`config.mk`:
```
export PLATFORM = asap7
export DESIGN_NAME = ssd_scan_mux
export DESIGN_NICKNAME = d
export VERILOG_FILES = /design/src/rtl/ssd_scan_mux.sv
export SDC_FILE = /design/constraint.sdc
export NUM_CORES = 1
export LEC_CHECK = 0
export ABC_AREA = 1
export BUFFER_PORTS_ARGS = -buffer_cell BUFx4_ASAP7_75t_R
export CAP_MARGIN = 30
export CORE_MARGIN = 1
export CORE_UTILIZATION = 40
export CORNER = TC
export DETAILED_ROUTE_END_ITERATION = 12
export PLACE_DENSITY = 0.66
export SLEW_MARGIN = 15
export SYNTH_ARGS = -nofsm -noshare
export SYNTH_HDL_FRONTEND = slang
export SYNTH_SLANG_ARGS = --single-unit
export TNS_END_PERCENT = 30
```
`constraint.sdc`:
```
# times in ps, capacitances in fF
create_clock -name clk -period 950 [get_ports clk]
set_clock_uncertainty 10 [all_clocks]
set_input_delay 47.5 -clock clk [delete_from_list [all_inputs] [get_ports clk]]
set_output_delay 47.5 -clock clk [all_outputs]
set_load 3 [all_outputs]
```
`src/rtl/ssd_scan_mux.sv`:
```
// ssd_scan_mux: three-digit multiplexed 7-segment driver with double buffering.
// Time-multiplexes hundreds/tens/units codes onto one active-low segment bus
// with active-low digit enables and blanking slots between digits.
// Optional feature: define SSD_LZ_BLANK_EN to suppress leading zeros.
module ssd_scan_mux #(
    parameter int SCAN_DIV  = 50000,
    parameter int BLANK_CYC = 16
) (
    input  logic       clk,
    input  logic       rst,
    input  logic [6:0] dig_1,
    input  logic [6:0] dig_2,
    input  logic [6:0] dig_3,
    input  logic       upd,
    output logic [6:0] seg,
    output logic [2:0] an
,
    output logic       frame
);

    localparam int MAX_DUR = (SCAN_DIV > BLANK_CYC) ? SCAN_DIV : BLANK_CYC;
    localparam int CNT_W   = (MAX_DUR > 1) ? $clog2(MAX_DUR) : 1;

    localparam logic [CNT_W-1:0] SHOW_LAST  = CNT_W'(SCAN_DIV - 1);
    localparam logic [CNT_W-1:0] BLANK_LAST = CNT_W'(BLANK_CYC - 1);
    localparam logic [CNT_W-1:0] CNT_ONE    = CNT_W'(1);

    localparam logic [6:0] SEG_BLANK = 7'h7F;
    localparam logic [6:0] SEG_ZERO  = 7'h40;

    localparam logic [2:0] AN_OFF = 3'b111;
    localparam logic [2:0] AN_H   = 3'b110;
    localparam logic [2:0] AN_T   = 3'b101;
    localparam logic [2:0] AN_U   = 3'b011;

    typedef enum logic [2:0] {
        BLANK_H,
        SHOW_H,
        BLANK_T,
        SHOW_T,
        BLANK_U,
        SHOW_U
    } scan_state_t;

    scan_state_t state;
    scan_state_t state_nxt;

    logic [CNT_W-1:0] cnt;
    logic [CNT_W-1:0] cnt_nxt;

    logic [6:0] stage_h;
    logic [6:0] stage_t;
    logic [6:0] stage_u;
    logic [6:0] shadow_h;
    logic [6:0] shadow_t;
    logic [6:0] shadow_u;
    logic       pending;

    logic       slot_last;
    logic       commit;
    logic [6:0] seg_nxt;
    logic [2:0] an_nxt;
    logic       frame_nxt;

    logic       hide_h;
    logic       hide_t;

`ifdef SSD_LZ_BLANK_EN
    // Leading-zero suppression: hundreds hides on "0", tens only if hundreds is also hidden.
    always_comb begin
        hide_h = (shadow_h == SEG_ZERO);
        hide_t = hide_h && (shadow_t == SEG_ZERO);
    end
`else
    // All digits are always shown exactly as stored.
    always_comb begin
        hide_h = 1'b0;
        hide_t = 1'b0;
    end
`endif

    // Slot sequencing: count out the current slot, then step to the next digit/blank slot.
    always_comb begin
        state_nxt = state;
        cnt_nxt   = cnt + CNT_ONE;
        slot_last = 1'b0;
        case (state)
            SHOW_H, SHOW_T, SHOW_U: slot_last = (cnt == SHOW_LAST);
            default:                slot_last = (cnt == BLANK_LAST);
        endcase
        if (slot_last) begin
            cnt_nxt = '0;
            case (state)
                BLANK_H: state_nxt = SHOW_H;
                SHOW_H:  state_nxt = BLANK_T;
                BLANK_T: state_nxt = SHOW_T;
                SHOW_T:  state_nxt = BLANK_U;
                BLANK_U: state_nxt = SHOW_U;
                SHOW_U:  state_nxt = BLANK_H;
                default: state_nxt = BLANK_H;
            endcase
        end
        commit = (state == SHOW_U) && slot_last;
    end

    // Output decode for the slot being entered, so outputs move on the same edge as state.
    always_comb begin
        an_nxt    = AN_OFF;
        seg_nxt   = SEG_BLANK;
        frame_nxt = commit;
        case (state_nxt)
            SHOW_H: begin
                if (!hide_h) begin
                    an_nxt  = AN_H;
                    seg_nxt = shadow_h;
                end
            end
            SHOW_T: begin
                if (!hide_t) begin
                    an_nxt  = AN_T;
                    seg_nxt = shadow_t;
                end
            end
            SHOW_U: begin
                an_nxt  = AN_U;
                seg_nxt = shadow_u;
            end
            default: begin
                an_nxt  = AN_OFF;
                seg_nxt = SEG_BLANK;
            end
        endcase
    end

    // Scan state, slot counter and registered display outputs.
    always_ff @(posedge clk) begin
        if (rst) begin
            state <= BLANK_H;
            cnt   <= '0;
            seg   <= SEG_BLANK;
            an    <= AN_OFF;
            frame <= 1'b0;
        end else begin
            state <= state_nxt;
            cnt   <= cnt_nxt;
            seg   <= seg_nxt;
            an    <= an_nxt;
            frame <= frame_nxt;
        end
    end

    // Staging capture: the most recent upd strobe always overwrites the staged codes.
    always_ff @(posedge clk) begin
        if (rst) begin
            stage_h <= SEG_BLANK;
            stage_t <= SEG_BLANK;
            stage_u <= SEG_BLANK;
        end else if (upd) begin
            stage_h <= dig_1;
            stage_t <= dig_2;
            stage_u <= dig_3;
        end
    end

    // Shadow update only at the frame wrap; a same-cycle upd bypasses staging.
    always_ff @(posedge clk) begin
        if (rst) begin
            shadow_h <= SEG_BLANK;
            shadow_t <= SEG_BLANK;
            shadow_u <= SEG_BLANK;
        end else if (commit) begin
            if (upd) begin
                shadow_h <= dig_1;
                shadow_t <= dig_2;
                shadow_u <= dig_3;
            end else if (pending) begin
                shadow_h <= stage_h;
                shadow_t <= stage_t;
                shadow_u <= stage_u;
            end
        end
    end

    // Pending flag: raised by upd, consumed by the commit edge.
    always_ff @(posedge clk) begin
        if (rst) begin
            pending <= 1'b0;
        end else if (commit) begin
            pending <= 1'b0;
        end else if (upd) begin
            pending <= 1'b1;
        end
    end

endmodule

```
# After elaboration in Yosys (flattened, before gate mapping)
# Index checks and enable logic that the tools add are counted.
# totals
reg_bits,73
latch_bits,0
memories,0
ram_bits,0
mem_bits_ro,0
# op_classes
reduce_logical,7
mul,0
order_cmp,0
n_div,0
bitwise_logic,0
n_addsub,1
mux,11
shifts,0
n_eq_ne,10
# op_table
op,count
$mux W7,6
$pmux W7 S3,1
$add A16 B1 Y16 const B,1
$eq A16 B16 Y1 const B,1
$eq A16 B4 Y1 const B,1
$pmux W3 S5,1
$eq A3 B2 Y1 const B,3
$eq A3 B3 Y1 const B,3
$pmux W3 S3,1
$eq A3 B1 Y1 const B,2
$reduce_or A2 Y1,2
$logic_not A3 Y1,1
$mux W3,1
$reduce_or A3 Y1,1
$reduce_and A2 Y1,1
$reduce_bool A2 Y1,1
$logic_and A1 B1 Y1,1
$mux W1,1

# Longest topological paths before layout
# Gate-level depths: netlist of run 1.
# logic_depth
ltp_word,6
mapped_depth,13

# Worst setup path before layout of run 1
# Ideal clock, no wire load.
# synth_path
kind,register to register
start,reg state[0]
end,reg seg[0]
t_required_ps,919.1
path_stages_with_launch,13
setup_slack_ps,604.1
setup_ps,20.9
arrival_ps,315.0
cell_sequence,DFFHQNx1 -> INVx2 -> OAI21x1 -> INVx2 -> NAND2x2 -> AOI21x1 -> NAND2x2 -> NAND2x1 -> NAND2x2 -> INVx4 -> OAI21x1 -> AOI21x1 -> NAND2x1
# synth_between
elab_chain_cells,6
word_cells_on_any_way,14
# synth_lines
item,line_no,rtl
from (decl),45,scan_state_t state;
from (signal assigned),144,state <= state_nxt;
$eq A3 B3 Y1 (tied with other cells),87,case (state)
$reduce_or A3 Y1,87,
$mux W1,87,
$mux W3 (*),91,if (slot_last) begin
$eq A3 B3 Y1 (tied with other cells),111,case (state_nxt)
$pmux W7 S3 (*),111,
to (signal assigned),146,seg <= seg_nxt;
to (decl),15,"output logic [6:0] seg,"
# Every way passes the cells marked *; elsewhere a longest branch is shown, timed or not.
# A chain may end at the register's enable or synchronous reset.

# Worst setup path in the final report of run 1
# layout_path
start,reg state[1]
end,reg seg[5]
# The elaborated chain is that of the path after synthesis.

==> qor.yml, run 1 <==
status: "finished, final reports clean"
reg2reg_slack_ps: 529
wl_m4_um: 51
fin_crit_sh: 0.4429
worstSetupEndpointType: "flop"
netlist_area_um2: 54.76
cts_max_level: 3
finalSetupViolations: 0
grt_first_pass_wirelength_mm: 1.419
setup.worst_path.class: "reg2reg"
cts_setup_buffers: 0
worstHoldPathType: "in2reg"
via_per_inst: 5.911
nNetsFinal: 506
place_ws_ps: 529.1
dieArea_um2: 187.7
crit_slowest_cell: "DFFHQNx1"
cts_tree: "done"
dr.max_layer_used: "M5"
yosys.area.top_type: "DFFHQNx1"
yosys_warnings: 1
required_ps: 989
peakVddDrop_v: 0.0008191
design_area_um2: 61.12
period_minus_slack_ps: 420.7
wl_m2_um: 375
slew_violations: 0
yosysUniqueCellTypes: 23
grt_util_all_layers: 0.05638
async_reset_ff_frac: 0
diodes: 0
max_freq_mhz: 2377
hold_violations: 0
synth.top_cells.by_count: "87 x INVx1, 73 x DFFHQNx1, 45 x NAND2x1"
syn-instance-count: 457
cap_violations: 0
dr.pass1.iters: 2
placed_area_um2: 59.12
gp_congestion: 0.5178
hold_buffers: 0
multiInputGateArea_um2: 27.59
wirelength_um: 814
drt_iter0_drc: 88
routedWlPerCell_um: 1.426
synth_top_area_frac: 0.3887
die_w_um: 13.70
syn_area_per_cell_um2: 0.1198
pwr-share-seq: 0.524
cts_resized: 0
synth-main-ff-cell: "DFFHQNx1"
grt_max_degree: 44
p_switching_uw: 39.04
drive_gt1_frac: 0.2000
io_pins: 35
worstPathArrival_ps: 460
critPathBufInv: 2
fin_ws_ps: 529.3
clock_latency_ps: 63
p_int_uw: 138.0
layout-area-overhead-vs-synth_pct: 11.61
tightest_slew_ps: 150.2
power_frac_clock: 0.401
synth_nets: 481
row_count: 43
tns_ps: 0
p_leak_uw: 0.05587
m3_length_um: 359
synth_area_leaders: "DFFHQNx1 39%, AOI21x1 7.9%, NAND2x1 7.2%, INVx1 6.9%, AND3x1 5.8%"
crit_path_start_kind: "flop"
portBuffers: 34
rsz0062_at_grt: "false"
post-route-util: 0.4513
swShare: 0.2205
combPwrFrac: 0.075
fp.coreArea_um2: 135.4
die_h_um: 13.70
cpPeakStageDelay_ps: 81
numClockSinks: 73
crit_family: "compound AO/OA/AOI/OAI gates"
route.detailed.drc: 0
grt_overflow_total: 0
hpwl_um: 600.6
root_buffer: "BUFx4"
yosysMostFrequentCell: "INVx1"
path_clk_slew_ps: 24
postRouteAntennaNets: 0
vias: 3375
initial_core_util: 0.4044
synth-seq-cells: 73
fill_cells: 698
worstPathCellList: "OAI21x1 -> INVx2 -> NAND2x2 -> AOI21x1 -> NAND2x2 -> NAND2x1 -> NAND2x2 -> INVx4 -> OAI21x1 -> AOI21x1 -> NAND2x1"
crit_fanout: 11
max_slew_margin: 0.5307
ys_seq_area_frac: 0.3887
grt_pass1_vias: 3324
numCtsBuffers: 9
cts_buffer_depth: 2
seq_area_um2: 21.29
powerDensity_nw_per_um2: 2897
cp_common_cell: "NAND2x2"
[kinds of logic after synthesis]
kind of cell | count (synthesis) | share of synthesized area
simple gates | 195 | 0.3557
buf+inv | 113 | 0.1076
flops | 73 | 0.3887
compound gates | 76 | 0.1480
[state kept, by name (all words and copies together), names as in the netlist]
name and cells:
stage_h 7, shadow_t 7, shadow_u 7, frame 1, stage_t 7, stage_u 7, state 3, pending 1
shadow_h 7, seg 7, cnt 16, an 3
[metal layers]
layer  track usage  vias up
M5         0.02498        0
M3         0.09769      106
M4         0.02060       23
M6               0        0
M7               0        -
M2          0.1350     1768
M1               -     1478
[worst register-to-register path, stage by stage, from the launching register on]
cell and delay [ps]:
DFFHQNx1 81, OAI21x1 43, INVx2 20, NAND2x2 20, AOI21x1 28, NAND2x2 22, NAND2x1 17, NAND2x2 41
INVx4 33, OAI21x1 51, AOI21x1 22, NAND2x1 18
[through the flow]
step	hold slack (ps)	power, uW	cells
after floorplan	50.93	106.8	457
after global placement	54.45	109.8	557
after detailed placement	55.54	109.9	557
after CTS	13.31	178.2	571
after global routing	11.39	181.8	571
final	13.43	177.1	571
[final cells by class]
cell class / instances / share of cell area
inverters: 90 / 0.06560
repair buffers: 37 / 0.06107
multi-input cells: 271 / 0.4513
clock buffers: 14 / 0.03268
flip-flops and latches: 73 / 0.3483
well taps: 86 / 0.04103
[power by group through the flow]
stage	Combinational, uW	Sequential, uW	Clock [uW]
5_1_grt	14.1	92.8	74.9
6_report	13.3	92.8	71.0
2_1_floorplan	10.5	96.4	0
4_1_cts	13.4	92.8	72.0
3_3_place_gp	13.3	96.4	0
3_5_place_dp	13.4	96.4	0
[cells in the final DEF (no fill, tap or decap), drive strengths merged, types with 2 or more instances in the layout]
cell	instances
NOR3	17
AND2	34
NAND2	50
AND3	36
DFFHQN	73
OAI21	11
INV	90
OR3	27
AOI21	37
NAND3	10
BUF	51
OA21	2
NOR2	20
AO21	25
[final timing paths]
check                start        to  cells after the start
setup / recovery  state[1]    seg[5]                     11
hold / removal         rst  state[1]                      2
setup reg to reg  state[1]    seg[5]                     11
hold reg to reg    cnt[11]   cnt[11]                      1
No activity file was read; power rests on OpenSTA's default activity.
==> run 2: changes to the inputs <==
--- a/config.mk
+++ b/config.mk
@@ -5,7 +5,7 @@
 export SDC_FILE = /design/constraint.sdc
 export NUM_CORES = 1
 export LEC_CHECK = 0
-export ABC_AREA = 1
+export ABC_AREA = 0
 export BUFFER_PORTS_ARGS = -buffer_cell BUFx4_ASAP7_75t_R
 export CAP_MARGIN = 30
 export CORE_MARGIN = 1
==> constraint.sdc (replaced) <==
# times in ps, capacitances in fF
create_clock -name clk -period 430 [get_ports clk]
set_clock_uncertainty 10 [all_clocks]
set_input_delay 21.5 -clock clk [delete_from_list [all_inputs] [get_ports clk]]
set_output_delay 21.5 -clock clk [all_outputs]
set_load 3 [all_outputs]
==> run 2 against run 1 <==
Net effect:
- total power is 110% higher
- sequential share of layout area is 1.2 points higher
- combinational power is 110% higher
- first-iteration DRC count is 51% lower
==> qor.yml, run 2 <==
p_int_uw: 285.1  # was 138.0 uW
hpwl_um: 595.1  # was 600.6 um
drive_gt1_frac: 0.4550  # was 0.2000
dr.pass1.iters: 2  # unchanged
async_reset_ff_frac: 0  # unchanged
final_common_cell: "DFFHQNx1"  # was INVx1
tns_ps: 0  # unchanged
numClockSinks: 73  # unchanged
combPwrFrac: 0.076  # was 0.075
grt_max_degree: 48  # was 44
syn-instance-count: 369  # was 457
synth-seq-cells: 73  # unchanged
grt_pass1_vias: 3180  # was 3324
layout_common_cells: "73 x DFFHQNx1, 47 x OA21x2, 43 x BUFx4"  # was 87 x INVx1, 73 x DFFHQNx1, 45 x NAND2x1
synth-xor-area-share: 0.01249  # was 0
netlist_area_um2: 51.38  # was 54.76 um^2
post-route-util: 0.4736  # was 0.4513
grt_first_pass_wirelength_mm: 1.427  # was 1.419 mm
min_to: "pending"  # was state[1]
numCtsBuffers: 9  # unchanged
place_ws_ps: 91.44  # was 529.1 ps
yosys.area_share.simple: 0.2650  # was 0.3557
via_per_inst: 6.508  # was 5.911
reg2reg_slack_ps: 85  # was 529 ps
rr_endpoint: "shadow_h[6]"  # was seg[5]
worstPathArrival_ps: 393  # was 460 ps
fp.coreArea_um2: 124.9  # was 135.4 um^2
fin_ws_ps: 84.59  # was 529.3 ps
synth-adder-area-share: 0  # unchanged
clock_latency_ps: 63  # about the same
portBuffers: 34  # unchanged
max_slew_margin: 0.6048  # was 0.5307
root_buffer: "BUFx4"  # unchanged
hold_buffers: 22  # was 0
required_ps: 478  # was 989 ps
drt_iter0_drc: 43  # was 88
vias: 3280  # was 3375
cts_setup_buffers: 0  # unchanged
largest_reg_flops: 16  # unchanged
p_leak_uw: 0.05642  # was 0.05587 uW
rsz0062_at_grt: "false"  # unchanged
status: "finished, final reports clean"  # unchanged
finalSetupViolations: 0  # unchanged
diodes: 0  # unchanged
syn_area_per_cell_um2: 0.1392  # was 0.1198 um^2
routedWlPerCell_um: 1.677  # was 1.426 um
initial_core_util: 0.4113  # was 0.4044
yosysUniqueCellTypes: 27  # was 23
hold_violations: 0  # unchanged
synth_comb_area_leader: "simple AND/OR/NAND/NOR gates"  # unchanged
grt_overflow_total: 0  # unchanged
slew_violations: 0  # unchanged
fin_crit_sh: 0.8033  # was 0.4429
peakVddDrop_v: 0.003235  # was 0.0008191 V
whs_path_depth: 3  # was 2
synth_compound_area_frac: 0.2381  # was 0.1480
route.detailed.drc: 0  # unchanged
r2r_cells: 6  # was 11
tightest_slew_ps: 126.5  # was 150.2 ps
power_frac_clock: 0.362  # was 0.401
cts_max_level: 3  # unchanged
yosysMostFrequentCell: "DFFHQNx1"  # was INVx1
die_w_um: 13.33  # was 13.70 um
hp-start: "upd"  # was rst
period_minus_slack_ps: 345.4  # was 420.7 ps
swShare: 0.2219  # was 0.2205
synth_nets: 393  # was 481
io_pins: 35  # unchanged
synth_top_area_frac: 0.4143  # was 0.3887
postRouteAntennaNets: 0  # unchanged
die_h_um: 13.33  # was 13.70 um
grt_util_all_layers: 0.06216  # was 0.05638
top_register: "cnt"  # unchanged
p_switching_uw: 81.33  # was 39.04 uW
worstSetupEndpointType: "flop"  # unchanged
gp_congestion: 0.5279  # was 0.5178
max_freq_mhz: 2895  # was 2377 MHz
worstHoldPathType: "in2reg"  # unchanged
synth_area_leaders: "DFFHQNx1 41%, AO211x2 10%, OA21x2 9.3%, NAND2x1 5.8%, AND4x1 4.6%"  # was DFFHQNx1 39%, AOI21x1 7.9%, NAND2x1 7.2%, INVx1 6.9%, AND3x1 5.8%
reg2reg_from: "state[1]"  # unchanged
cts_tree: "done"  # unchanged
crit_fanout: 27  # was 11
setup.worst_path.class: "reg2reg"  # unchanged
cts_buffer_depth: 2  # unchanged
crit_path_start_kind: "flop"  # unchanged
nNetsFinal: 441  # was 506
synth-main-ff-cell: "DFFHQNx1"  # unchanged
pwr-share-seq: 0.562  # was 0.524
cts_resized: 0  # unchanged
layout-area-overhead-vs-synth_pct: 15.15  # was 11.61%
yosys.area.top_type: "DFFHQNx1"  # unchanged
yosys_warnings: 1  # unchanged
ys_seq_area_frac: 0.4143  # was 0.3887
powerDensity_nw_per_um2: 6195  # was 2897 nW/um^2
row_count: 41  # was 43
synth.top_cells.by_count: "73 x DFFHQNx1, 47 x OA21x2, 41 x INVx1"  # was 87 x INVx1, 73 x DFFHQNx1, 45 x NAND2x1
path_clk_slew_ps: 22  # was 24 ps
cap_violations: 0  # unchanged
wirelength_um: 845  # was 814 um
dieArea_um2: 177.8  # was 187.7 um^2
-- run 2: power by group through the flow --
stage               Sequential [uW]  Clock [uW]  Combinational (uW)
floorplan                       214           0                18.3
global placement                214           0                24.6
detailed placement              214           0                24.7
CTS                             206         135                28.1
global route                    206         141                29.2
finish                          206         133                27.8
-- run 2: worst max path at each step --
| stage | start | cells past startpoint | end |
|---|---|---|---|
| after floorplan | cnt[0] | 6 | cnt[15] |
| after global placement | state[1] | 6 | shadow_h[2] |
| after detailed placement | state[1] | 6 | shadow_h[4] |
| after CTS | state[1] | 6 | shadow_t[2] |
| after global routing | state[1] | 6 | shadow_h[6] |
| final | state[1] | 6 | shadow_h[6] |
-- run 2: logic make-up (layout without fill, tap and decap cells) --
logic type                after synthesis  in the layout
AOI/OAI and AO/OA                      83             83
and+or+nand+nor                       144            144
DFF                                    73             73
buffers and inverters                  65            118
xor gates and xnor gates                4              4
-- run 2: layout make-up --
type / count / area [um^2]
clock buffer: 15 / 1.618
clock inverter: 1 / 0.07290
fill: 628 / 65.77
inverter: 41 / 1.793
multi-input combinational: 231 / 26.49
sequential: 73 / 21.29
tap: 82 / 2.391
timing repair buffer: 61 / 5.511
-- run 2: routing by layer --
| layer | track usage | up-vias | routed length, um |
|---|---|---|---|
| M3 | 0.1241 | 104 | 418 |
| M5 | 0.02945 | 0 | 39 |
| M7 | 0 | - | 0 |
| M6 | 0 | 0 | 0 |
| M2 | 0.1320 | 1760 | 348 |
| M1 | - | 1380 | - |
| M4 | 0.01969 | 36 | 39 |
-- run 2: worst max-delay path: stages (launching register included) --
cell	delay (ps)
DFFHQNx1	88
NOR2x1	31
OR3x1	53
NAND2x2	61
NAND3x1	18
BUFx3	44
AO211x2	32
-- run 2: stage by stage --
stage               hold slack, ps  cells  area (um^2)  total power, uW
floorplan                    30.90    369        51.38            232.1
global placement             56.12    466        55.87            238.6
CTS                          2.882    504        59.17            369.3
finish                       4.990    504        59.17            366.5
global route                 1.388    504        59.17            376.6
detailed placement           56.12    466        55.87            238.8
